The PDK used here is IHP SG13G2 with a modified .lib file: the timing, capacitance and power values were changed, while the .lef, .gds and wire RC files are unchanged. All results below are for the modified .lib, and differ from what the original PDK gives.

## src/rtl/debug_pkg.sv

```systemverilog
`default_nettype none
// debug_pkg: run-control state type and cycle-counter constants shared by the debug blocks. Rev 1.0
package debug_pkg;

  typedef enum logic [1:0] {
    HALTED = 2'd0,
    RUN    = 2'd1,
    STEP   = 2'd2
  } dbg_state_t;

  localparam int CYCLE_COUNT_W = 32;
  localparam logic [CYCLE_COUNT_W-1:0] CYCLE_COUNT_MAX = {CYCLE_COUNT_W{1'b1}};

  function automatic logic [CYCLE_COUNT_W-1:0] sat_inc(input logic [CYCLE_COUNT_W-1:0] value);
    return (value == CYCLE_COUNT_MAX) ? value : value + CYCLE_COUNT_W'(1);
  endfunction

endpackage
`default_nettype wire

```

## src/rtl/debug_read_port.sv

```systemverilog
`default_nettype none
// debug_read_port: one-outstanding handshaked read of NUM_CHANNELS display sources sharing one address. Rev 1.0
module debug_read_port #(
  parameter int NUM_CHANNELS = 3,
  parameter int ADDR_W       = 6,
  parameter int DATA_W       = 32,
  parameter int READ_LATENCY = 1,
  parameter int CH_W         = (NUM_CHANNELS > 1) ? $clog2(NUM_CHANNELS) : 1
) (
  input  logic                           clock,
  input  logic                           reset,
  input  logic                           rd_req,
  input  logic [CH_W-1:0]                rd_channel,
  input  logic [ADDR_W-1:0]              rd_address,
  output logic                           rd_ready,
  output logic                           rd_valid,
  output logic [DATA_W-1:0]              rd_data,
  output logic [ADDR_W-1:0]              channel_address,
  input  logic [NUM_CHANNELS*DATA_W-1:0] channel_data
);

  localparam int CNT_W = (READ_LATENCY > 1) ? $clog2(READ_LATENCY) : 1;
  localparam logic [CNT_W-1:0] CNT_LOAD = CNT_W'(READ_LATENCY - 1);

  logic              busy;
  logic [CNT_W-1:0]  wait_cnt;
  logic [CH_W-1:0]   channel_sel;
  logic [DATA_W-1:0] sel_data;
  logic              accept;

  assign rd_ready = !busy;
  assign accept   = rd_req && !busy;

  // Channels outside the populated range fall through to zero.
  always_comb begin
    sel_data = '0;
    for (int c = 0; c < NUM_CHANNELS; c++) begin
      if (channel_sel == CH_W'(c)) begin
        sel_data = channel_data[c*DATA_W +: DATA_W];
      end
    end
  end

  always_ff @(posedge clock) begin
    if (reset) begin
      busy            <= 1'b0;
      wait_cnt        <= '0;
      channel_sel     <= '0;
      channel_address <= '0;
      rd_valid        <= 1'b0;
      rd_data         <= '0;
    end else begin
      rd_valid <= 1'b0;
      if (accept) begin
        busy            <= 1'b1;
        wait_cnt        <= CNT_LOAD;
        channel_sel     <= rd_channel;
        channel_address <= rd_address;
      end else if (busy) begin
        if (wait_cnt == '0) begin
          busy     <= 1'b0;
          rd_valid <= 1'b1;
          rd_data  <= sel_data;
        end else begin
          wait_cnt <= wait_cnt - CNT_W'(1);
        end
      end
    end
  end

endmodule
`default_nettype wire

```

## src/rtl/debug_controller.sv

```systemverilog
`default_nettype none
// debug_controller: run/halt/step/breakpoint gating of the processor, cycle counter and debug read port. Rev 1.0
// Breakpoint compare is compiled in only when DEBUG_BREAKPOINT_EN is defined.
module debug_controller
  import debug_pkg::*;
#(
  parameter int NUM_CHANNELS = 3,
  parameter int ADDR_W       = 6,
  parameter int DATA_W       = 32,
  parameter int READ_LATENCY = 1,
  parameter int CH_W         = (NUM_CHANNELS > 1) ? $clog2(NUM_CHANNELS) : 1
) (
  input  logic                           clock,
  input  logic                           reset,
  input  logic                           run,
  input  logic                           halt,
  input  logic                           step,
  input  logic [DATA_W-1:0]              pc,
  input  logic [DATA_W-1:0]              bp_address,
  output logic                           cpu_enable,
  output logic                           halted,
  output logic [CYCLE_COUNT_W-1:0]       cycle_count,
  input  logic                           rd_req,
  input  logic [CH_W-1:0]                rd_channel,
  input  logic [ADDR_W-1:0]              rd_address,
  output logic                           rd_ready,
  output logic                           rd_valid,
  output logic [DATA_W-1:0]              rd_data,
  output logic [ADDR_W-1:0]              channel_address,
  input  logic [NUM_CHANNELS*DATA_W-1:0] channel_data
);

  dbg_state_t               state;
  logic                     first_run;
  logic                     bp_hit;
  logic [CYCLE_COUNT_W-1:0] cycle_cnt;

`ifdef DEBUG_BREAKPOINT_EN
  // The first RUN cycle after leaving HALTED is exempt so resuming at the breakpoint PC makes progress.
  assign bp_hit = (state == RUN) && !first_run && (pc == bp_address);
`else
  logic unused_bp_inputs;
  assign unused_bp_inputs = ^{pc, bp_address, first_run};
  assign bp_hit = 1'b0;
`endif

  // Combinational so the instruction sitting at the breakpoint never gets its enable.
  assign cpu_enable = ((state == RUN) && !bp_hit) || (state == STEP);

  always_ff @(posedge clock) begin
    if (reset) begin
      state     <= HALTED;
      halted    <= 1'b1;
      first_run <= 1'b0;
    end else begin
      first_run <= 1'b0;
      case (state)
        HALTED: begin
          if (!halt) begin
            if (step) begin
              state  <= STEP;
              halted <= 1'b0;
            end else if (run) begin
              state     <= RUN;
              halted    <= 1'b0;
              first_run <= 1'b1;
            end
          end
        end
        RUN: begin
          if (halt || bp_hit) begin
            state  <= HALTED;
            halted <= 1'b1;
          end
        end
        STEP: begin
          state  <= HALTED;
          halted <= 1'b1;
        end
        default: begin
          state  <= HALTED;
          halted <= 1'b1;
        end
      endcase
    end
  end

  always_ff @(posedge clock) begin
    if (reset) begin
      cycle_cnt <= '0;
    end else if (cpu_enable) begin
      cycle_cnt <= sat_inc(cycle_cnt);
    end
  end

  assign cycle_count = cycle_cnt;

  debug_read_port #(
    .NUM_CHANNELS (NUM_CHANNELS),
    .ADDR_W       (ADDR_W),
    .DATA_W       (DATA_W),
    .READ_LATENCY (READ_LATENCY),
    .CH_W         (CH_W)
  ) u_read_port (
    .clock           (clock),
    .reset           (reset),
    .rd_req          (rd_req),
    .rd_channel      (rd_channel),
    .rd_address      (rd_address),
    .rd_ready        (rd_ready),
    .rd_valid        (rd_valid),
    .rd_data         (rd_data),
    .channel_address (channel_address),
    .channel_data    (channel_data)
  );

endmodule
`default_nettype wire

```

## config.mk

```make
export PLATFORM = ihp-sg13g2
export DESIGN_NAME = debug_controller
export DESIGN_NICKNAME = d
export VERILOG_FILES = /design/src/rtl/debug_pkg.sv /design/src/rtl/debug_read_port.sv /design/src/rtl/debug_controller.sv
export SDC_FILE = /design/constraint.sdc
export NUM_CORES = 1
export LEC_CHECK = 0
export BUFFER_PORTS_ARGS = -buffer_cell sg13g2_buf_2
export CAP_MARGIN = 20
export CORE_MARGIN = 20
export CORE_UTILIZATION = 50
export CTS_CLUSTER_DIAMETER = 30
export CTS_CLUSTER_SIZE = 4
export DETAILED_ROUTE_END_ITERATION = 6
export GPL_TIMING_DRIVEN = 1
export LIB_FILES = /design/modified/sg13g2_stdcell_typ_1p20V_25C.lib
export PLACE_DENSITY_LB_ADDON = 0.3
export SKIP_LAST_GASP = 1
export SYNTH_ARGS = -nofsm -noshare
export SYNTH_HDL_FRONTEND = slang
export SYNTH_SLANG_ARGS = --single-unit
```

## constraint.sdc

```tcl
create_clock -name clock -period 2.25 [get_ports clock]
set_input_delay 0.3375 -clock clock [delete_from_list [all_inputs] [get_ports clock]]
set_output_delay 0.3375 -clock clock [all_outputs]
set_load 0.03 [all_outputs]
```

## ihp-sg13g2_excerpts/config.mk

```make
# From ihp-sg13g2/config.mk (excerpt)
# A value set with ?= is a default, which the design's own settings replace.
export DONT_USE_CELLS += \
sg13g2_lgcp_1 \
sg13g2_sighold \
sg13g2_slgcp_1 \
sg13g2_dfrbp_2
export MIN_ROUTING_LAYER    ?= Metal2
export MAX_ROUTING_LAYER    ?= Metal5
```

## ihp-sg13g2_excerpts/tech.lef

```lef
# From ihp-sg13g2/lef/sg13g2_tech.lef (excerpt)
LAYER Metal1
  TYPE ROUTING ;
  DIRECTION HORIZONTAL ;
  PITCH 0.42 ;
  WIDTH 0.16 ;
END Metal1
LAYER Metal2
  TYPE ROUTING ;
  DIRECTION VERTICAL ;
  PITCH 0.48 ;
  WIDTH 0.20 ;
END Metal2
LAYER Metal3
  TYPE ROUTING ;
  DIRECTION HORIZONTAL ;
  PITCH 0.42 ;
  WIDTH 0.20 ;
END Metal3
LAYER Metal4
  TYPE ROUTING ;
  DIRECTION VERTICAL ;
  PITCH 0.48 ;
  WIDTH 0.20 ;
END Metal4
LAYER Metal5
  TYPE ROUTING ;
  DIRECTION HORIZONTAL ;
  PITCH 0.42 ;
  WIDTH 0.20 ;
END Metal5
# From ihp-sg13g2/lef/sg13g2_stdcell.lef (excerpt)
SITE CoreSite
  CLASS CORE ;
  SIZE 0.48 BY 3.78 ;
END CoreSite
```

## ihp-sg13g2_excerpts/setRC.tcl

```tcl
# From ihp-sg13g2/setRC.tcl (excerpt)
# kohm/um and pF/um, for estimates until the routed wires are extracted.
set_layer_rc -layer Metal2 -resistance 2.53519E-03 -capacitance 1.69121E-04
set_layer_rc -layer Metal3 -resistance 1.54329E-03 -capacitance 1.82832E-04
set_layer_rc -layer Metal4 -resistance 6.31424E-04 -capacitance 1.66454E-04
set_layer_rc -layer Metal5 -resistance 6.84051E-04 -capacitance 8.57431E-05
set_wire_rc -signal -resistance 2.07259E-03 -capacitance 1.73072E-04
set_wire_rc -clock -resistance 2.48603E-03 -capacitance 1.44812E-04
```

## ihp-sg13g2_excerpts/modified/cells.lib

```liberty
/* Modified .lib (not the original IHP SG13G2 values) */
/* Excerpt of the modified library that the flow read. Cells: for some kinds of gate, the type with
   the most total area after synthesis (run 1). Some cells of the worst setup path after synthesis
   (run 1) are included. Some of that path's arcs have their delay table, with only the index points
   near the path's slews and loads. Where several tables fit an arc's edges, the slowest sets its
   delay; tables that set no delay on this path are left out. Further tables are examples, with
   their first few index points only. Other cells, attributes and tables are omitted. */
/* /design/modified/sg13g2_stdcell_typ_1p20V_25C.lib (modified) */
library (sg13g2_stdcell_typ_1p20V_25C) {
  delay_model : table_lookup;
  capacitive_load_unit (1,pf);
  leakage_power_unit : "1pW";
  time_unit : "1ns";
  voltage_unit : "1V";
  nom_voltage : 1.2;
  power_lut_template (POWER_7x7ds1) {
    variable_1 : input_transition_time;
    variable_2 : total_output_net_capacitance;
  }
  lu_table_template (TIMING_DELAY_7x7ds1) {
    variable_1 : input_net_transition;
    variable_2 : total_output_net_capacitance;
  }
  power_lut_template (passive_POWER_7x1ds1) {
    variable_1 : input_transition_time;
  }
  cell (sg13g2_a221oi_1) {
    area : 14.5152;
    cell_leakage_power : 142.07;
    pin (Y) {
      direction : "output";
      function : "!((A1*A2)+(B1*B2)+C1)";
      max_capacitance : 0.3;
      timing () {
        related_pin : "A1";
        timing_sense : negative_unate;
        timing_type : combinational;
        cell_rise (TIMING_DELAY_7x7ds1) {
          index_1 ("0.0186, 0.0966");
          index_2 ("0.001, 0.0234");
          values ( \
            "0.0875678, 0.252027", \
            "0.110812, 0.276996" \
          );
        }
      }
      internal_power () {
        related_pin : "C1";
        rise_power (POWER_7x7ds1) {
          index_1 ("0.0186, 0.0966");
          index_2 ("0.001, 0.0234, 0.039");
          values ( \
            "0.00466671, 0.00505798, 0.00505929", \
            "0.00448729, 0.00475872, 0.00480203" \
          );
        }
      }
    }
    pin (A1) {
      direction : "input";
      capacitance : 0.00329287;
    }
    pin (A2) {
      direction : "input";
      capacitance : 0.00333274;
    }
    pin (B1) {
      direction : "input";
      capacitance : 0.00324623;
    }
    pin (B2) {
      direction : "input";
      capacitance : 0.00335285;
    }
    pin (C1) {
      direction : "input";
      capacitance : 0.00317005;
    }
  }
  cell (sg13g2_and3_2) {
    area : 12.7008;
    pin (X) {
      direction : "output";
      function : "(A*B*C)";
      max_capacitance : 0.6;
      timing () {
        related_pin : "C";
        timing_sense : positive_unate;
        timing_type : combinational;
        cell_fall (TIMING_DELAY_7x7ds1) {
          index_1 ("0.0186, 0.0966");
          index_2 ("0.001, 0.0468");
          values ( \
            "0.0532797, 0.0968487", \
            "0.0798616, 0.12391" \
          );
        }
      }
    }
    pin (A) {
      direction : "input";
      capacitance : 0.00258;
    }
    pin (B) {
      direction : "input";
      capacitance : 0.0025492;
    }
    pin (C) {
      direction : "input";
      capacitance : 0.00255312;
    }
  }
  cell (sg13g2_and4_1) {
    area : 14.5152;
    cell_leakage_power : 217.23;
    pin (X) {
      direction : "output";
      function : "(A*B*C*D)";
      max_capacitance : 0.3;
      timing () {
        related_pin : "B";
        timing_sense : positive_unate;
        timing_type : combinational;
        cell_rise (TIMING_DELAY_7x7ds1) {
          index_1 ("0.0966, 0.174");
          index_2 ("0.001, 0.0234");
          values ( \
            "0.10208, 0.156354", \
            "0.117364, 0.172588" \
          );
        }
      }
    }
    pin (A) {
      direction : "input";
      capacitance : 0.00239347;
    }
    pin (B) {
      direction : "input";
      capacitance : 0.00252075;
    }
    pin (C) {
      direction : "input";
      capacitance : 0.0025161;
    }
    pin (D) {
      direction : "input";
      capacitance : 0.00252414;
    }
  }
  cell (sg13g2_buf_1) {
    area : 7.2576;
    cell_leakage_power : 86.0473;
    pin (X) {
      direction : "output";
      function : "A";
      max_capacitance : 0.3;
    }
    pin (A) {
      direction : "input";
      capacitance : 0.00221812;
    }
  }
  cell (sg13g2_buf_4) {
    area : 14.5152;
    pin (X) {
      direction : "output";
      function : "A";
      max_capacitance : 1.2;
      timing () {
        related_pin : "A";
        timing_sense : positive_unate;
        timing_type : combinational;
        cell_fall (TIMING_DELAY_7x7ds1) {
          index_1 ("0.0186, 0.0966");
          index_2 ("0.001, 0.0936");
          values ( \
            "0.0505801, 0.102583", \
            "0.0808745, 0.133695" \
          );
        }
      }
    }
    pin (A) {
      direction : "input";
      capacitance : 0.00362811;
    }
  }
  cell (sg13g2_dfrbpq_1) {
    area : 48.9888;
    cell_leakage_power : 484.99;
    pin (Q) {
      direction : "output";
      function : "IQ";
      max_capacitance : 0.3;
      timing () {
        related_pin : "CLK";
        timing_sense : non_unate;
        timing_type : rising_edge;
        cell_rise (TIMING_DELAY_7x7ds1) {
          index_1 ("0.0186, 0.0966");
          index_2 ("0.039, 0.0648");
          values ( \
            "0.164221, 0.20878", \
            "0.187943, 0.232281" \
          );
        }
      }
    }
    pin (CLK) {
      direction : "input";
      capacitance : 0.00324053;
      internal_power () {
        rise_power (passive_POWER_7x1ds1) {
          index_1 ("0.0186, 0.0966, 0.174");
          values ( \
            "0.017233, 0.0166304, 0.0166716" \
          );
        }
      }
    }
    pin (D) {
      direction : "input";
      capacitance : 0.00166096;
    }
    pin (RESET_B) {
      direction : "input";
      capacitance : 0.00595139;
    }
    ff (IQ,IQN) {
      clear : "RESET_B'";
      clocked_on : "CLK";
      next_state : "D";
    }
  }
  cell (sg13g2_inv_1) {
    area : 5.4432;
    cell_leakage_power : 51.0326;
    pin (Y) {
      direction : "output";
      function : "!(A)";
      max_capacitance : 0.3;
      timing () {
        related_pin : "A";
        timing_sense : negative_unate;
        timing_type : combinational;
        cell_rise (TIMING_DELAY_7x7ds1) {
          index_1 ("0.0186, 0.0966");
          index_2 ("0.001, 0.0234, 0.039");
          values ( \
            "0.0154235, 0.0636727, 0.0961028", \
            "0.0298751, 0.0955342, 0.129256" \
          );
        }
      }
    }
    pin (A) {
      direction : "input";
      capacitance : 0.00389973;
    }
  }
  cell (sg13g2_mux2_1) {
    area : 18.144;
    cell_leakage_power : 184.754;
    pin (X) {
      direction : "output";
      function : "(!S*A0)+(S*A1)";
      max_capacitance : 0.3;
      timing () {
        related_pin : "S";
        timing_sense : negative_unate;
        timing_type : combinational;
        when : "(A0 * !A1)";
        cell_rise (TIMING_DELAY_7x7ds1) {
          index_1 ("0.0186, 0.0966, 0.174");
          index_2 ("0.001, 0.0234");
          values ( \
            "0.067026, 0.107186", \
            "0.0863405, 0.126561", \
            "0.0983523, 0.138558" \
          );
        }
      }
      internal_power () {
        related_pin : "S";
        rise_power (POWER_7x7ds1) {
          index_1 ("0.0186, 0.0966, 0.174");
          index_2 ("0.001, 0.0234");
          values ( \
            "0.00916754, 0.00955194", \
            "0.00907528, 0.0094402", \
            "0.00904377, 0.00933718" \
          );
        }
      }
    }
    pin (A0) {
      direction : "input";
      capacitance : 0.00330885;
    }
    pin (A1) {
      direction : "input";
      capacitance : 0.00343269;
    }
    pin (S) {
      direction : "input";
      capacitance : 0.00600987;
    }
  }
  cell (sg13g2_nand2_1) {
    area : 7.2576;
    cell_leakage_power : 68.2463;
    pin (Y) {
      direction : "output";
      function : "!(A*B)";
      max_capacitance : 0.3;
    }
    pin (A) {
      direction : "input";
      capacitance : 0.00401144;
    }
    pin (B) {
      direction : "input";
      capacitance : 0.00413959;
    }
  }
  cell (sg13g2_nand4_1) {
    area : 10.8864;
    pin (Y) {
      direction : "output";
      function : "!(A*B*C*D)";
      max_capacitance : 0.3;
      timing () {
        related_pin : "C";
        timing_sense : negative_unate;
        timing_type : combinational;
        cell_fall (TIMING_DELAY_7x7ds1) {
          index_1 ("0.0186, 0.0966, 0.174");
          index_2 ("0.0234, 0.039, 0.0648");
          values ( \
            "0.143984, 0.212588, 0.325863", \
            "0.160777, 0.229615, 0.343213", \
            "0.175375, 0.244601, 0.358241" \
          );
        }
      }
    }
    pin (A) {
      direction : "input";
      capacitance : 0.00399073;
    }
    pin (B) {
      direction : "input";
      capacitance : 0.00418437;
    }
    pin (C) {
      direction : "input";
      capacitance : 0.00421041;
    }
    pin (D) {
      direction : "input";
      capacitance : 0.00416908;
    }
  }
  cell (sg13g2_nor2_1) {
    area : 7.2576;
    cell_leakage_power : 73.8019;
    pin (Y) {
      direction : "output";
      function : "!(A+B)";
      max_capacitance : 0.3;
      timing () {
        related_pin : "A";
        timing_sense : negative_unate;
        timing_type : combinational;
        cell_rise (TIMING_DELAY_7x7ds1) {
          index_1 ("0.0186, 0.0966, 0.174");
          index_2 ("0.001, 0.0234, 0.039");
          values ( \
            "0.0243298, 0.100292, 0.152364", \
            "0.0380541, 0.118343, 0.17059", \
            "0.0455114, 0.134094, 0.187007" \
          );
        }
      }
    }
    pin (A) {
      direction : "input";
      capacitance : 0.003588;
    }
    pin (B) {
      direction : "input";
      capacitance : 0.00344449;
    }
  }
  cell (sg13g2_o21ai_1) {
    area : 9.072;
    cell_leakage_power : 158.3;
    pin (Y) {
      direction : "output";
      function : "!((A1+A2)*B1)";
      max_capacitance : 0.3;
      timing () {
        related_pin : "A1";
        timing_sense : negative_unate;
        timing_type : combinational;
        cell_rise (TIMING_DELAY_7x7ds1) {
          index_1 ("0.0186, 0.0966, 0.174");
          index_2 ("0.001, 0.0234, 0.039");
          values ( \
            "0.0447838, 0.14983, 0.221759", \
            "0.0638834, 0.171541, 0.24366", \
            "0.0763023, 0.190123, 0.262505" \
          );
        }
      }
    }
    pin (A1) {
      direction : "input";
      capacitance : 0.00397843;
    }
    pin (A2) {
      direction : "input";
      capacitance : 0.00394191;
    }
    pin (B1) {
      direction : "input";
      capacitance : 0.00378736;
    }
  }
  cell (sg13g2_or3_1) {
    area : 12.7008;
    cell_leakage_power : 109.731;
    pin (X) {
      direction : "output";
      function : "(A+B+C)";
      max_capacitance : 0.3;
    }
    pin (A) {
      direction : "input";
      capacitance : 0.00254235;
    }
    pin (B) {
      direction : "input";
      capacitance : 0.00247708;
    }
    pin (C) {
      direction : "input";
      capacitance : 0.00235502;
    }
  }
  cell (sg13g2_or4_1) {
    area : 14.5152;
    pin (X) {
      direction : "output";
      function : "(A+B+C+D)";
      max_capacitance : 0.3;
      timing () {
        related_pin : "A";
        timing_sense : positive_unate;
        timing_type : combinational;
        cell_fall (TIMING_DELAY_7x7ds1) {
          index_1 ("0.0966, 0.174, 0.3294");
          index_2 ("0.001, 0.0234");
          values ( \
            "0.110505, 0.155717", \
            "0.120327, 0.165865", \
            "0.13498, 0.181637" \
          );
        }
      }
    }
    pin (A) {
      direction : "input";
      capacitance : 0.00253609;
    }
    pin (B) {
      direction : "input";
      capacitance : 0.00244721;
    }
    pin (C) {
      direction : "input";
      capacitance : 0.0024151;
    }
    pin (D) {
      direction : "input";
      capacitance : 0.00233464;
    }
  }
  cell (sg13g2_tiehi) {
    area : 7.2576;
    cell_leakage_power : 75.4859;
    pin (L_HI) {
      direction : "output";
      function : "1";
    }
  }
  cell (sg13g2_xor2_1) {
    area : 14.5152;
    cell_leakage_power : 162.639;
    pin (X) {
      direction : "output";
      function : "(A^B)";
      max_capacitance : 0.3;
      timing () {
        related_pin : "A";
        timing_sense : non_unate;
        timing_type : combinational;
        cell_rise (TIMING_DELAY_7x7ds1) {
          index_1 ("0.0186, 0.0966, 0.174");
          index_2 ("0.001, 0.0234, 0.039");
          values ( \
            "0.0322994, 0.104867, 0.154568", \
            "0.0480368, 0.123072, 0.172935", \
            "0.0576675, 0.138397, 0.188677" \
          );
        }
      }
    }
    pin (A) {
      direction : "input";
      capacitance : 0.00649216;
    }
    pin (B) {
      direction : "input";
      capacitance : 0.00580324;
    }
  }
}
```

Results with the modified .lib:
---- Use of the excerpt's cells after synthesis (run 1) ----
cells by type
  library cell                   number  area (sq um)
  dfrbpq_1                       77      3772.1
  mux2_1                         49      889.1
  a221oi_1                       33      479.0
  nor2_1                         62      450.0
  buf_1                          30      217.7
  nand2_1                        27      196.0
  and4_1                         6       87.1
  inv_1                          16      87.1
  o21ai_1                        9       81.6
  or3_1                          4       50.8
  buf_4                          3       43.5
  nand4_1                        3       32.7
  or4_1                          1       14.5
  xor2_1                         1       14.5
  and3_2                         1       12.7
  tiehi                          1       7.3
  types not in the excerpt (14)  126     1281.0
  total                          449     7716.6

---- Slew, load and delay along the worst setup path after synthesis (run 1) ----
Ideal clock, no wire load.
launch
  path kind ............................... reg2reg
  clock arrival at the launching flip-flop .. 0.0000 ns
arc by arc
  library cell  timing arc  edges       input transition (ns)  output load (pF)  cell delay (ns)  arrival at the output (ns)
  dfrbpq_1      CLK->Q      rise->rise  0.0000                 0.0474            0.1732           0.1732
  and4_1        B->X        rise->rise  0.1237                 0.0085            0.1258           0.2990
  buf_8         A->X        rise->rise  0.0398                 0.0152            0.0581           0.3571
  nand4_1       C->Y        rise->fall  0.0180                 0.0265            0.1575           0.5146
  or4_1         A->X        fall->fall  0.1787                 0.0035            0.1258           0.6404
  buf_4         A->X        fall->fall  0.0230                 0.0156            0.0605           0.7010
  and3_2        C->X        fall->fall  0.0220                 0.0095            0.0626           0.7635
  mux2_1        S->X        fall->rise  0.0229                 0.0016            0.0693           0.8328
end of the path
  arrival time ............................ 0.8328 ns
  data required time ...................... 2.1791 ns
  path slack .............................. 1.3463 ns

Results with the modified .lib:
==> impl_metrics.env, run 1 <==
export IMPL_outcome="finished, violations left"
export IMPL_violations="fanout limit"
export IMPL_worstReg2RegEnd="u_read_port.rd_data[24]"
export IMPL_grt_setup_unrepaired="false"
export IMPL_endpoint_kind="flop"
export IMPL_relSlewSlack_pct=91.4
export IMPL_ys_types=30
export IMPL_ff2ff_path_depth=6
export IMPL_fmax_mhz=840
export IMPL_tritoncts="built"
export IMPL_p_leak_uw=0.395
export IMPL_peakVddDrop_mv=14.5
export IMPL_final_hold_viol_count=0
export IMPL_drive_above_1_share_pct=28.5
export IMPL_synth_area_leader_cell="dfrbpq_1"
export IMPL_ys_seq_area_share_pct=48.9
export IMPL_diodes=0
export IMPL_tightest_slew_ns=0.215
export IMPL_clk_path_buf_depth=2
export IMPL_drc=0
export IMPL_layout_cells_non_filler=733
export IMPL_ff2ff_setup_slack_ns=1.06
export IMPL_first_pass_iters=4
export IMPL_grt_max_degree=17
export IMPL_p_per_area_nw_per_um2=461
export IMPL_ys_warn_count=1
export IMPL_wl_per_cell_um=25.4
export IMPL_syn_area_sq_um=7720
export IMPL_drtIter0Drc=164
export IMPL_worst_ep_required_time_ns=2.43
export IMPL_r2r_start="u_read_port.channel_sel[0]"
export IMPL_hold_path_class="flop to flop"
export IMPL_io_pins=248
export IMPL_worstHoldStart="u_read_port.rd_data[16]"
export IMPL_postSynthCellCount=449
export IMPL_ys_ff_latch=77
export IMPL_fin_nets=906
export IMPL_crit_type="flop to flop"
export IMPL_grt_pass1_wl_um=28600
export IMPL_antenna_found_initial=0
export IMPL_max_cap_violations=0
export IMPL_overflow=0
export IMPL_syn_area_per_cell_sq_um=17.2
export IMPL_route_metal4_wl_um=566
export IMPL_min_period_over_period_pct=52.9
export IMPL_dieArea_sq_um=27000
export IMPL_utilization_pct=68.8
export IMPL_cp_max_fo=8
export IMPL_synth_top_cell_area_share_pct=48.9
export IMPL_final_antenna_net_count=0
export IMPL_cts_root_buffer="buf_4"
export IMPL_tns_ns=0
export IMPL_worstPathArrival_ns=1.37
export IMPL_report_final_slew_viol_count=0
export IMPL_multi_input_comb_area_sq_um=3490
export IMPL_tap_cells=0
export IMPL_place_hpwl_um=15800
export IMPL_wl_um=18600
export IMPL_period_minus_slack_ns=1.19
export IMPL_cts_max_level=4
export IMPL_syn_to_final_growth_pct=33.6
export IMPL_hold_path_depth=2
export IMPL_setup_viol_count_final=0
export IMPL_via_per_inst=5.45
export IMPL_core_region_area_sq_um=15000
export IMPL_gp_congestion=0.551
export IMPL_port_buffers=183
export IMPL_cts_sinks=77
export IMPL_num_rows=32
export IMPL_wl_metal3_um=7090
export IMPL_grt_total_usage_pct=9.51
export IMPL_placedCellCount=713
export IMPL_clk_insertion_delay_late_ns=0.26
export IMPL_finClkSkew_ns=0.00411
export IMPL_via_count=3994
export IMPL_cts_made_buffers=17
export IMPL_cts_setup_buffers=0
export IMPL_initial_utilization_pct=51.5
export IMPL_clk_pin_slew_worst_paths_ns=0.03
export IMPL_synthTopCellsByArea="dfrbpq_1 (49%), mux2_1 (12%), a221oi_1 (6.2%)"
export IMPL_hold_end="u_read_port.rd_data[16]"
export IMPL_top_layer="Metal4"
export IMPL_postCtsResizedCells=0
export IMPL_drv_fanout=1
export IMPL_wl_metal2_um=11000
export IMPL_die_w_um=164
export IMPL_cts_hold_fix_buffers=0
export IMPL_final_fill_count=752
export IMPL_seq_area_sq_um=3770
export IMPL_startpoint_type="flop"
export IMPL_grt_pass1_vias=4152
export IMPL_chipHeight_um=164
[kinds of logic after synthesis]
family | synth area share [%]
AOI/OAI and AO/OA | 9.73
buffers and inverters | 5.85
xor gates and xnor gates | 0.188
muxes | 11.5
other | 0.0941
and+or+nand+nor | 23.7
DFF | 48.9
[power breakdown]
group,internal (uW),switching [uW],total [uW]
Combinational,209,194,403
Clock,963,374,1340
Sequential,2990,19.9,3010
[flip-flops by register name, summed over array words and instances, names as in the netlist]
signal and cells:
cycle_count 32, halted 1, state 2, u_read_port.busy 1
u_read_port.channel_address 6, u_read_port.channel_sel 2, u_read_port.rd_data 32, u_read_port.rd_valid 1
[cell usage after synthesis]
cell and n:
o21ai_1 9, nor4_1 8, nor2_1 62, buf_4 3, and3_2 1, nor3_1 49, nand2b_1 2, nor2b_1 15
dfrbpq_1 77, mux2_1 49, tiehi 1, nand3_1 5, and4_1 6, or2_1 3, or4_1 1, a21oi_1 21
nor4_2 3, buf_8 4, nand2_1 27, and2_1 8, a221oi_1 33, nand4_1 3, nor2_2 1, nor3_2 1
inv_1 16, and3_1 5, buf_2 1, buf_1 30, xor2_1 1, or3_1 4
[final cells by class]
class | count | area share (%)
flip-flops and latches | 77 | 36.6
multi-input cells | 317 | 33.8
repair buffers | 226 | 19.1
tie cells | 77 | 5.42
clock buffers | 20 | 4.22
inverters | 16 | 0.845
[placed cells by master, fill, tap and decap left out, types with 15 or more instances in the layout]
cell type,netlist,final
mux2_1,49,49
nor2_1,62,62
nor2b_1,15,15
buf_2,1,183
inv_1,16,16
nor3_1,49,49
a221oi_1,33,33
nand2_1,27,27
buf_8,4,16
buf_1,30,43
dfrbpq_1,77,77
tiehi,1,77
a21oi_1,21,21
[worst max-delay path: stages (launching register included)]
cell	delay, ns
dfrbpq_1	0.20
buf_1	0.18
buf_1	0.20
buf_1	0.22
mux2_1	0.13
a221oi_1	0.14
nor3_1	0.04
[routing by layer]
| layer | track usage [%] | vias to the layer above |
|---|---|---|
| Metal1 | - | 2153 |
| Metal2 | 26.9 | 1761 |
| Metal3 | 12.5 | 80 |
| Metal4 | 0.393 | 0 |
| Metal5 | 0 | - |
[per-stage QoR]
stage	total power, uW	instance area, sq um	setup WS, ns	hold slack [ns]
2_1_floorplan	3240	8270	1.35	0.174
3_3_place_gp	3420	9880	1.12	0.173
3_5_place_dp	3430	9880	1.06	0.174
4_1_cts	4770	10300	1.05	0.170
5_1_grt	4850	10300	0.965	0.162
6_report	4750	10300	1.06	0.179
[how the worst max path moves through the flow]
| stage | from | endpoint |
|---|---|---|
| detailed placement | u_read_port.channel_sel[0] | u_read_port.rd_data[24] |
| global route | u_read_port.channel_sel[0] | u_read_port.rd_data[24] |
| CTS | u_read_port.channel_sel[0] | u_read_port.rd_data[24] |
| finish | u_read_port.channel_sel[0] | u_read_port.rd_data[24] |
| floorplan | cycle_count[23] | cycle_count[1] |
| global placement | u_read_port.channel_sel[0] | u_read_port.rd_data[24] |
(Power assumes the default switching activity.)
==> run 2, diff against run 1 <==
Settings changed: ABC_AREA set to 1, CORE_UTILIZATION 50 to 44.
Clock period 2.25 ns to 1 ns, I/O delays scaled along.
Results with the modified .lib:
==> run 2 against run 1 <==
Against the previous run:
- the run ends with fanout limit, setup timing unresolved
- synthesized cell count increased by 30%
- final area increased by 23%
- register-to-register slack got worse by 1.5 ns
- clock skew decreased by 0.0020 ns
- final cell count increased by 32%
- sequential share of layout area decreased by 6.7 points
- via count increased by 24%
- non-clock buffer count increased by 88
- maximum frequency decreased by 14%
- first-iteration DRC count increased by 20%
- critical endpoint is now cycle_count[30]
- highest routed layer is now Metal5
==> impl_metrics.env, run 2 <==
export IMPL_outcome="finished, violations left"
export IMPL_violations="fanout limit, setup timing"
export IMPL_cts_root_buffer="buf_8"
export IMPL_crit_type="flop to flop"
export IMPL_overflow=0
export IMPL_period_minus_slack_ns=1.39
export IMPL_place_hpwl_um=17800
export IMPL_first_pass_iters=4
export IMPL_final_hold_viol_count=0
export IMPL_cts_max_level=4
export IMPL_ys_seq_area_share_pct=43.4
export IMPL_grt_max_degree=17
export IMPL_startpoint_type="flop"
export IMPL_p_leak_uw=0.568
export IMPL_final_antenna_net_count=0
export IMPL_wl_metal2_um=12000
export IMPL_mostFrequentLayoutCells="buf_2 (192), buf_1 (120), nor2b_1 (100)"
export IMPL_tritoncts="built"
export IMPL_wl_um=22200
export IMPL_ff2ff_setup_slack_ns=-0.39
export IMPL_drv_fanout=1
export IMPL_drc=0
export IMPL_yosysMostFrequentCell="nor2b_1"
export IMPL_num_rows=36
export IMPL_initial_utilization_pct=45.6
export IMPL_chipHeight_um=181
export IMPL_cts_sinks=77
export IMPL_synth_area_leader_cell="dfrbpq_1"
export IMPL_grt_setup_unrepaired="true"
export IMPL_max_cap_violations=0
export IMPL_r2r_start="cycle_count[2]"
export IMPL_grt_pass1_wl_um=33600
export IMPL_mostFrequentLayoutCell="buf_2"
export IMPL_ys_ff_latch=77
export IMPL_grt_total_usage_pct=8.89
export IMPL_clk_path_buf_depth=2
export IMPL_fin_nets=1129
export IMPL_die_w_um=181
export IMPL_p_per_area_nw_per_um2=1250
export IMPL_via_count=4970
export IMPL_critical_path_startpoint="cycle_count[2]"
export IMPL_wl_metal3_um=9460
export IMPL_worstPathArrival_ns=1.54
export IMPL_synth_top_cell_area_share_pct=43.4
export IMPL_drive_above_1_share_pct=34.1
export IMPL_yosys_top_cells_count="nor2b_1 (100), dfrbpq_1 (77), nor2_1 (53), nor2_2 (44), nor3_1 (40)"
export IMPL_muxShareOfSynthArea_pct=0
export IMPL_clk_insertion_delay_late_ns=0.22
export IMPL_tightest_slew_ns=0.229
export IMPL_synthTopCellsByArea="dfrbpq_1 (43%), nor2b_1 (10%), nor2_2 (5.5%)"
export IMPL_cts_hold_fix_buffers=0
export IMPL_postSynthCellCount=584
export IMPL_syn_to_final_growth_pct=45.6
export IMPL_hold_path_class="input pin to flop"
export IMPL_drtIter0Drc=196
export IMPL_grt_pass1_vias=5102
export IMPL_yosys_area_share_simple_pct=41.4
export IMPL_diodes=0
export IMPL_fmax_mhz=719
export IMPL_relSlewSlack_pct=90.9
export IMPL_syn_area_per_cell_sq_um=14.9
export IMPL_synth_xor_area_share_pct=4.17
export IMPL_cts_made_buffers=17
export IMPL_synth_ff_type="dfrbpq_1"
export IMPL_endpoint_kind="flop"
export IMPL_worst_ep_required_time_ns=1.15
export IMPL_peakVddDrop_mv=36.1
export IMPL_ys_warn_count=1
export IMPL_fin_ws_ns=-0.390
export IMPL_antenna_found_initial=0
export IMPL_io_pins=248
export IMPL_via_per_inst=5.13
export IMPL_gp_congestion=0.618
export IMPL_port_buffers=183
export IMPL_report_final_slew_viol_count=0
export IMPL_worstHoldStart="step"
export IMPL_setup_viol_count_final=32
export IMPL_cp_max_fo=3
export IMPL_min_period_over_period_pct=139
export IMPL_synth_comb_area_leader="simple AND/OR/NAND/NOR gates"
export IMPL_finalPower_uw=15800
export IMPL_tap_cells=0
export IMPL_syn_area_sq_um=8700
export IMPL_synth_compound_area_share_pct=2.36
export IMPL_finClkSkew_ns=0.00213
export IMPL_route_metal4_wl_um=691
export IMPL_core_region_area_sq_um=19100
export IMPL_tns_ns=-11.31
export IMPL_wl_per_cell_um=22.9
export IMPL_dieArea_sq_um=32600
export IMPL_ys_types=28
export IMPL_clk_pin_slew_worst_paths_ns=0.02
-- run 2: cells by family after synthesis --
kind of cell	Yosys count
flip-flops	77
XOR/XNOR	25
AO/OA/AOI/OAI	22
other	1
buffers and inverters	80
AND/OR/NAND/NOR	379
-- run 2: power by group --
group / internal [uW] / switching (uW)
Sequential: 7190 / 176
Combinational: 1600 / 1400
Clock: 4350 / 1090
Total: 13100 / 2680
-- run 2: worst max-delay path: stages (launching register included) --
cell and delay (ns):
dfrbpq_2 0.12, inv_2 0.02, nor3_2 0.06, nand4_1 0.10, nor3_2 0.07, nand4_1 0.11
nor3_2 0.07, nand4_1 0.10, buf_2 0.09, nor2_2 0.03, nand2_2 0.03, nor2_2 0.03
nand3_1 0.06, nor2_2 0.04, nand3_1 0.07, nor3_2 0.09, inv_2 0.05, nor2_2 0.05
inv_2 0.03, nor3_2 0.05, nor2_1 0.03, nor2b_2 0.02
-- run 2: timing repair --
action | in CTS | in global routing
pin swaps | 1 | 8
gates resized for setup | 11 | 29
endpoints found under the setup margin | 32 | 33
setup buffers | 22 | 7
-- run 2: final timing paths --
path | endpoint | cells past startpoint
setup / recovery | cycle_count[30] | 21
hold / removal | state[1] | 3
setup reg to reg | cycle_count[30] | 21
hold reg to reg | u_read_port.rd_data[19] | 2
-- run 2: routing by layer --
layer,global-route usage [%],share of wire (%),vias to the layer above
Metal1,-,-,2651
Metal2,22.8,54,2204
Metal3,13.8,43,109
Metal4,0,3.1,6
Metal5,0,0.24,-
-- run 2: metrics by stage --
step	setup WS [ns]	area (sq um)	hold slack (ns)	utilization (%)	std cells
detailed placement	-0.350	11300	0.174	59.1	910
finish	-0.390	12700	0.0499	66.4	968
global placement	-0.293	11300	0.173	59.1	910
floorplan	-0.370	9250	0.203	-	660
global route	-0.538	12700	0.0369	66.4	968
CTS	-0.336	12400	0.0364	64.9	964
-- run 2: layout make-up --
| class | instances | area (sq um) |
|---|---|---|
| clock buffer | 32 | 880 |
| fill | 939 | 6410 |
| inverter | 42 | 250 |
| multi-input combinational | 426 | 4210 |
| sequential | 77 | 3780 |
| tie | 77 | 559 |
| timing repair buffer | 314 | 2980 |
==> run 3, diff against run 2 <==
Settings changed: BUFFER_PORTS_ARGS -buffer_cell sg13g2_buf_2 to -buffer_cell sg13g2_buf_4.
Results with the modified .lib:
==> run 3 against run 2 <==
Against the previous run:
- the run still ends with fanout limit, setup timing unresolved
- final area grew 12%
- final cell count grew 8.7%
- clock power grew 0.9%
- flip-flop and latch count is the same
- utilization grew 8.1 points
- non-clock buffer count grew 84
- critical path depth shrank 2
- first-iteration DRC count grew 110%
- maximum frequency shrank 2.3%
- power grew 4.3%
- critical path type unchanged
- largest cell class is now buffers
- highest routed layer is now Metal4
==> impl_metrics.env, run 3 (same netlist as run 2, synthesis figures left out) <==
export IMPL_via_per_inst=5.29
export IMPL_fmax_mhz=702
export IMPL_first_pass_iters=4
export IMPL_ff2ff_path_depth=19
export IMPL_hold_path_depth=2
export IMPL_tritoncts="built"
export IMPL_cts_sinks=77
export IMPL_via_count=5570
export IMPL_tns_ns=-12.09
export IMPL_min_period_over_period_pct=142
export IMPL_report_final_slew_viol_count=0
export IMPL_tap_cells=0
export IMPL_max_cap_violations=0
export IMPL_worstHoldStart="reset"
export IMPL_cts_root_buffer="buf_8"
export IMPL_drv_fanout=1
export IMPL_drtIter0Drc=413
export IMPL_num_rows=36
export IMPL_mostFrequentLayoutCells="buf_1 (196), buf_4 (190), nor2b_1 (100)"
export IMPL_overflow=0
export IMPL_crit_type="flop to flop"
export IMPL_p_per_area_nw_per_um2=1160
export IMPL_wl_per_cell_um=24.7
export IMPL_peakVddDrop_mv=23.9
export IMPL_final_antenna_net_count=0
export IMPL_ff2ff_setup_slack_ns=-0.42
export IMPL_utilization_pct=74.4
export IMPL_outcome="finished, violations left"
export IMPL_grt_max_degree=17
export IMPL_final_fill_count=819
export IMPL_clk_pin_slew_worst_paths_ns=0.02
export IMPL_clk_path_buf_depth=2
export IMPL_diodes=0
export IMPL_final_hold_viol_count=0
export IMPL_chipHeight_um=181
export IMPL_period_minus_slack_ns=1.42
export IMPL_cp_max_fo=4
export IMPL_setup_viol_count_final=32
export IMPL_hold_end="u_read_port.rd_data[17]"
export IMPL_worst_path_buf_inv=7
export IMPL_startpoint_type="flop"
export IMPL_initial_utilization_pct=45.6
export IMPL_drc=0
export IMPL_violations="fanout limit, setup timing"
export IMPL_crit_top_cell="buf_1"
export IMPL_grt_total_usage_pct=10.5
export IMPL_r2r_start="cycle_count[2]"
export IMPL_io_pins=248
export IMPL_cts_hold_fix_buffers=0
export IMPL_slowest_delay_ns=0.12
export IMPL_multi_input_comb_area_sq_um=4230
export IMPL_port_buffers=183
export IMPL_critPathSlowestCell="dfrbpq_2"
export IMPL_p_leak_uw=0.466
export IMPL_finClkSkew_ns=0.0108
export IMPL_antenna_found_initial=0
export IMPL_seq_area_sq_um=3780
export IMPL_path_delay_family="simple AND/OR/NAND/NOR gates"
export IMPL_die_w_um=181
export IMPL_relSlewSlack_pct=92.2
export IMPL_clk_insertion_delay_late_ns=0.23
export IMPL_fin_ws_ns=-0.424
export IMPL_grt_pass1_wl_um=39400
export IMPL_worst_ep_required_time_ns=1.16
export IMPL_dieArea_sq_um=32600
export IMPL_cts_max_level=4
export IMPL_gp_congestion=0.623
export IMPL_drive_above_1_share_pct=32.5
export IMPL_tightest_slew_ns=0.196
export IMPL_grt_pass1_vias=5622
export IMPL_syn_to_final_growth_pct=63.3
export IMPL_grt_setup_unrepaired="true"
export IMPL_hold_path_class="input pin to flop"
export IMPL_finalPower_uw=16500
export IMPL_mostFrequentLayoutCell="buf_1"
export IMPL_core_region_area_sq_um=19100
export IMPL_worstPathArrival_ns=1.58
export IMPL_crit_path_cell_trace="inv_2, nor3_2, nand4_1, nor3_2, nand4_1, nor3_2, nand4_1, nor3_2, nand4_1, buf_1, buf_1, buf_1, buf_1, buf_1, buf_1, xnor2_1, nand3_1, nand2_2, nor2_2"
export IMPL_place_hpwl_um=19100
export IMPL_worstReg2RegEnd="cycle_count[24]"
export IMPL_fin_nets=1213
export IMPL_wl_um=26000
export IMPL_cts_made_buffers=17
export IMPL_endpoint_kind="flop"
[run 3: metal layers]
| layer | share of wire, % | GRT usage (%) | wire length, um |
|---|---|---|---|
| Metal2 | 52 | 27.2 | 13500 |
| Metal3 | 42 | 15.4 | 10800 |
| Metal4 | 6.3 | 1.07 | 1640 |
| Metal5 | 0 | 0 | 0 |
[run 3: layout make-up]
type                            count  area share, %
Inverter                           42           1.74
Sequential cell                    77           26.6
Tie cell                           77           3.94
Clock buffer                       32           6.20
Timing Repair Buffer              398           31.7
Multi-Input combinational cell    426           29.8
[run 3: power by group]
part	internal (uW)	switching, uW
Sequential	7190	186
Combinational	2110	1520
Clock	4350	1140
[run 3: stage by stage]
stage                     instances  hold WS [ns]  setup slack, ns  cell area [sq um]
after floorplan                 660         0.203           -0.370               9250
after global placement          919         0.173           -0.275              12400
after detailed placement        919         0.176           -0.338              12400
after CTS                      1042        0.0364           -0.303              14100
after global routing           1052        0.0352           -0.538              14200
final                          1052        0.0449           -0.424              14200
[run 3: worst register-to-register path, stage delays in order, from the launching register on]
cell	delay, ns
dfrbpq_2	0.12
inv_2	0.03
nor3_2	0.06
nand4_1	0.09
nor3_2	0.07
nand4_1	0.11
nor3_2	0.07
nand4_1	0.09
nor3_2	0.05
nand4_1	0.09
buf_1	0.08
buf_1	0.06
buf_1	0.06
buf_1	0.06
buf_1	0.05
buf_1	0.06
xnor2_1	0.07
nand3_1	0.09
nand2_2	0.03
nor2_2	0.02
[run 3: timing repair]
| action | CTS | global route |
|---|---|---|
| resized for setup | 26 | 5 |
| setup buffers | 93 | 20 |
| setup endpoints to repair | 32 | 33 |
| pin swaps | 24 | 6 |
[run 3: worst max path at each step]
stage / start / end / slack (ns) / cells past startpoint
floorplan: cycle_count[0] / cycle_count[16] / -0.37 / 19
global placement: cycle_count[3] / cycle_count[30] / -0.28 / 16
detailed placement: cycle_count[2] / cycle_count[20] / -0.34 / 19
CTS: cycle_count[3] / cycle_count[26] / -0.30 / 17
global route: cycle_count[1] / cycle_count[24] / -0.54 / 19
finish: cycle_count[2] / cycle_count[24] / -0.42 / 19
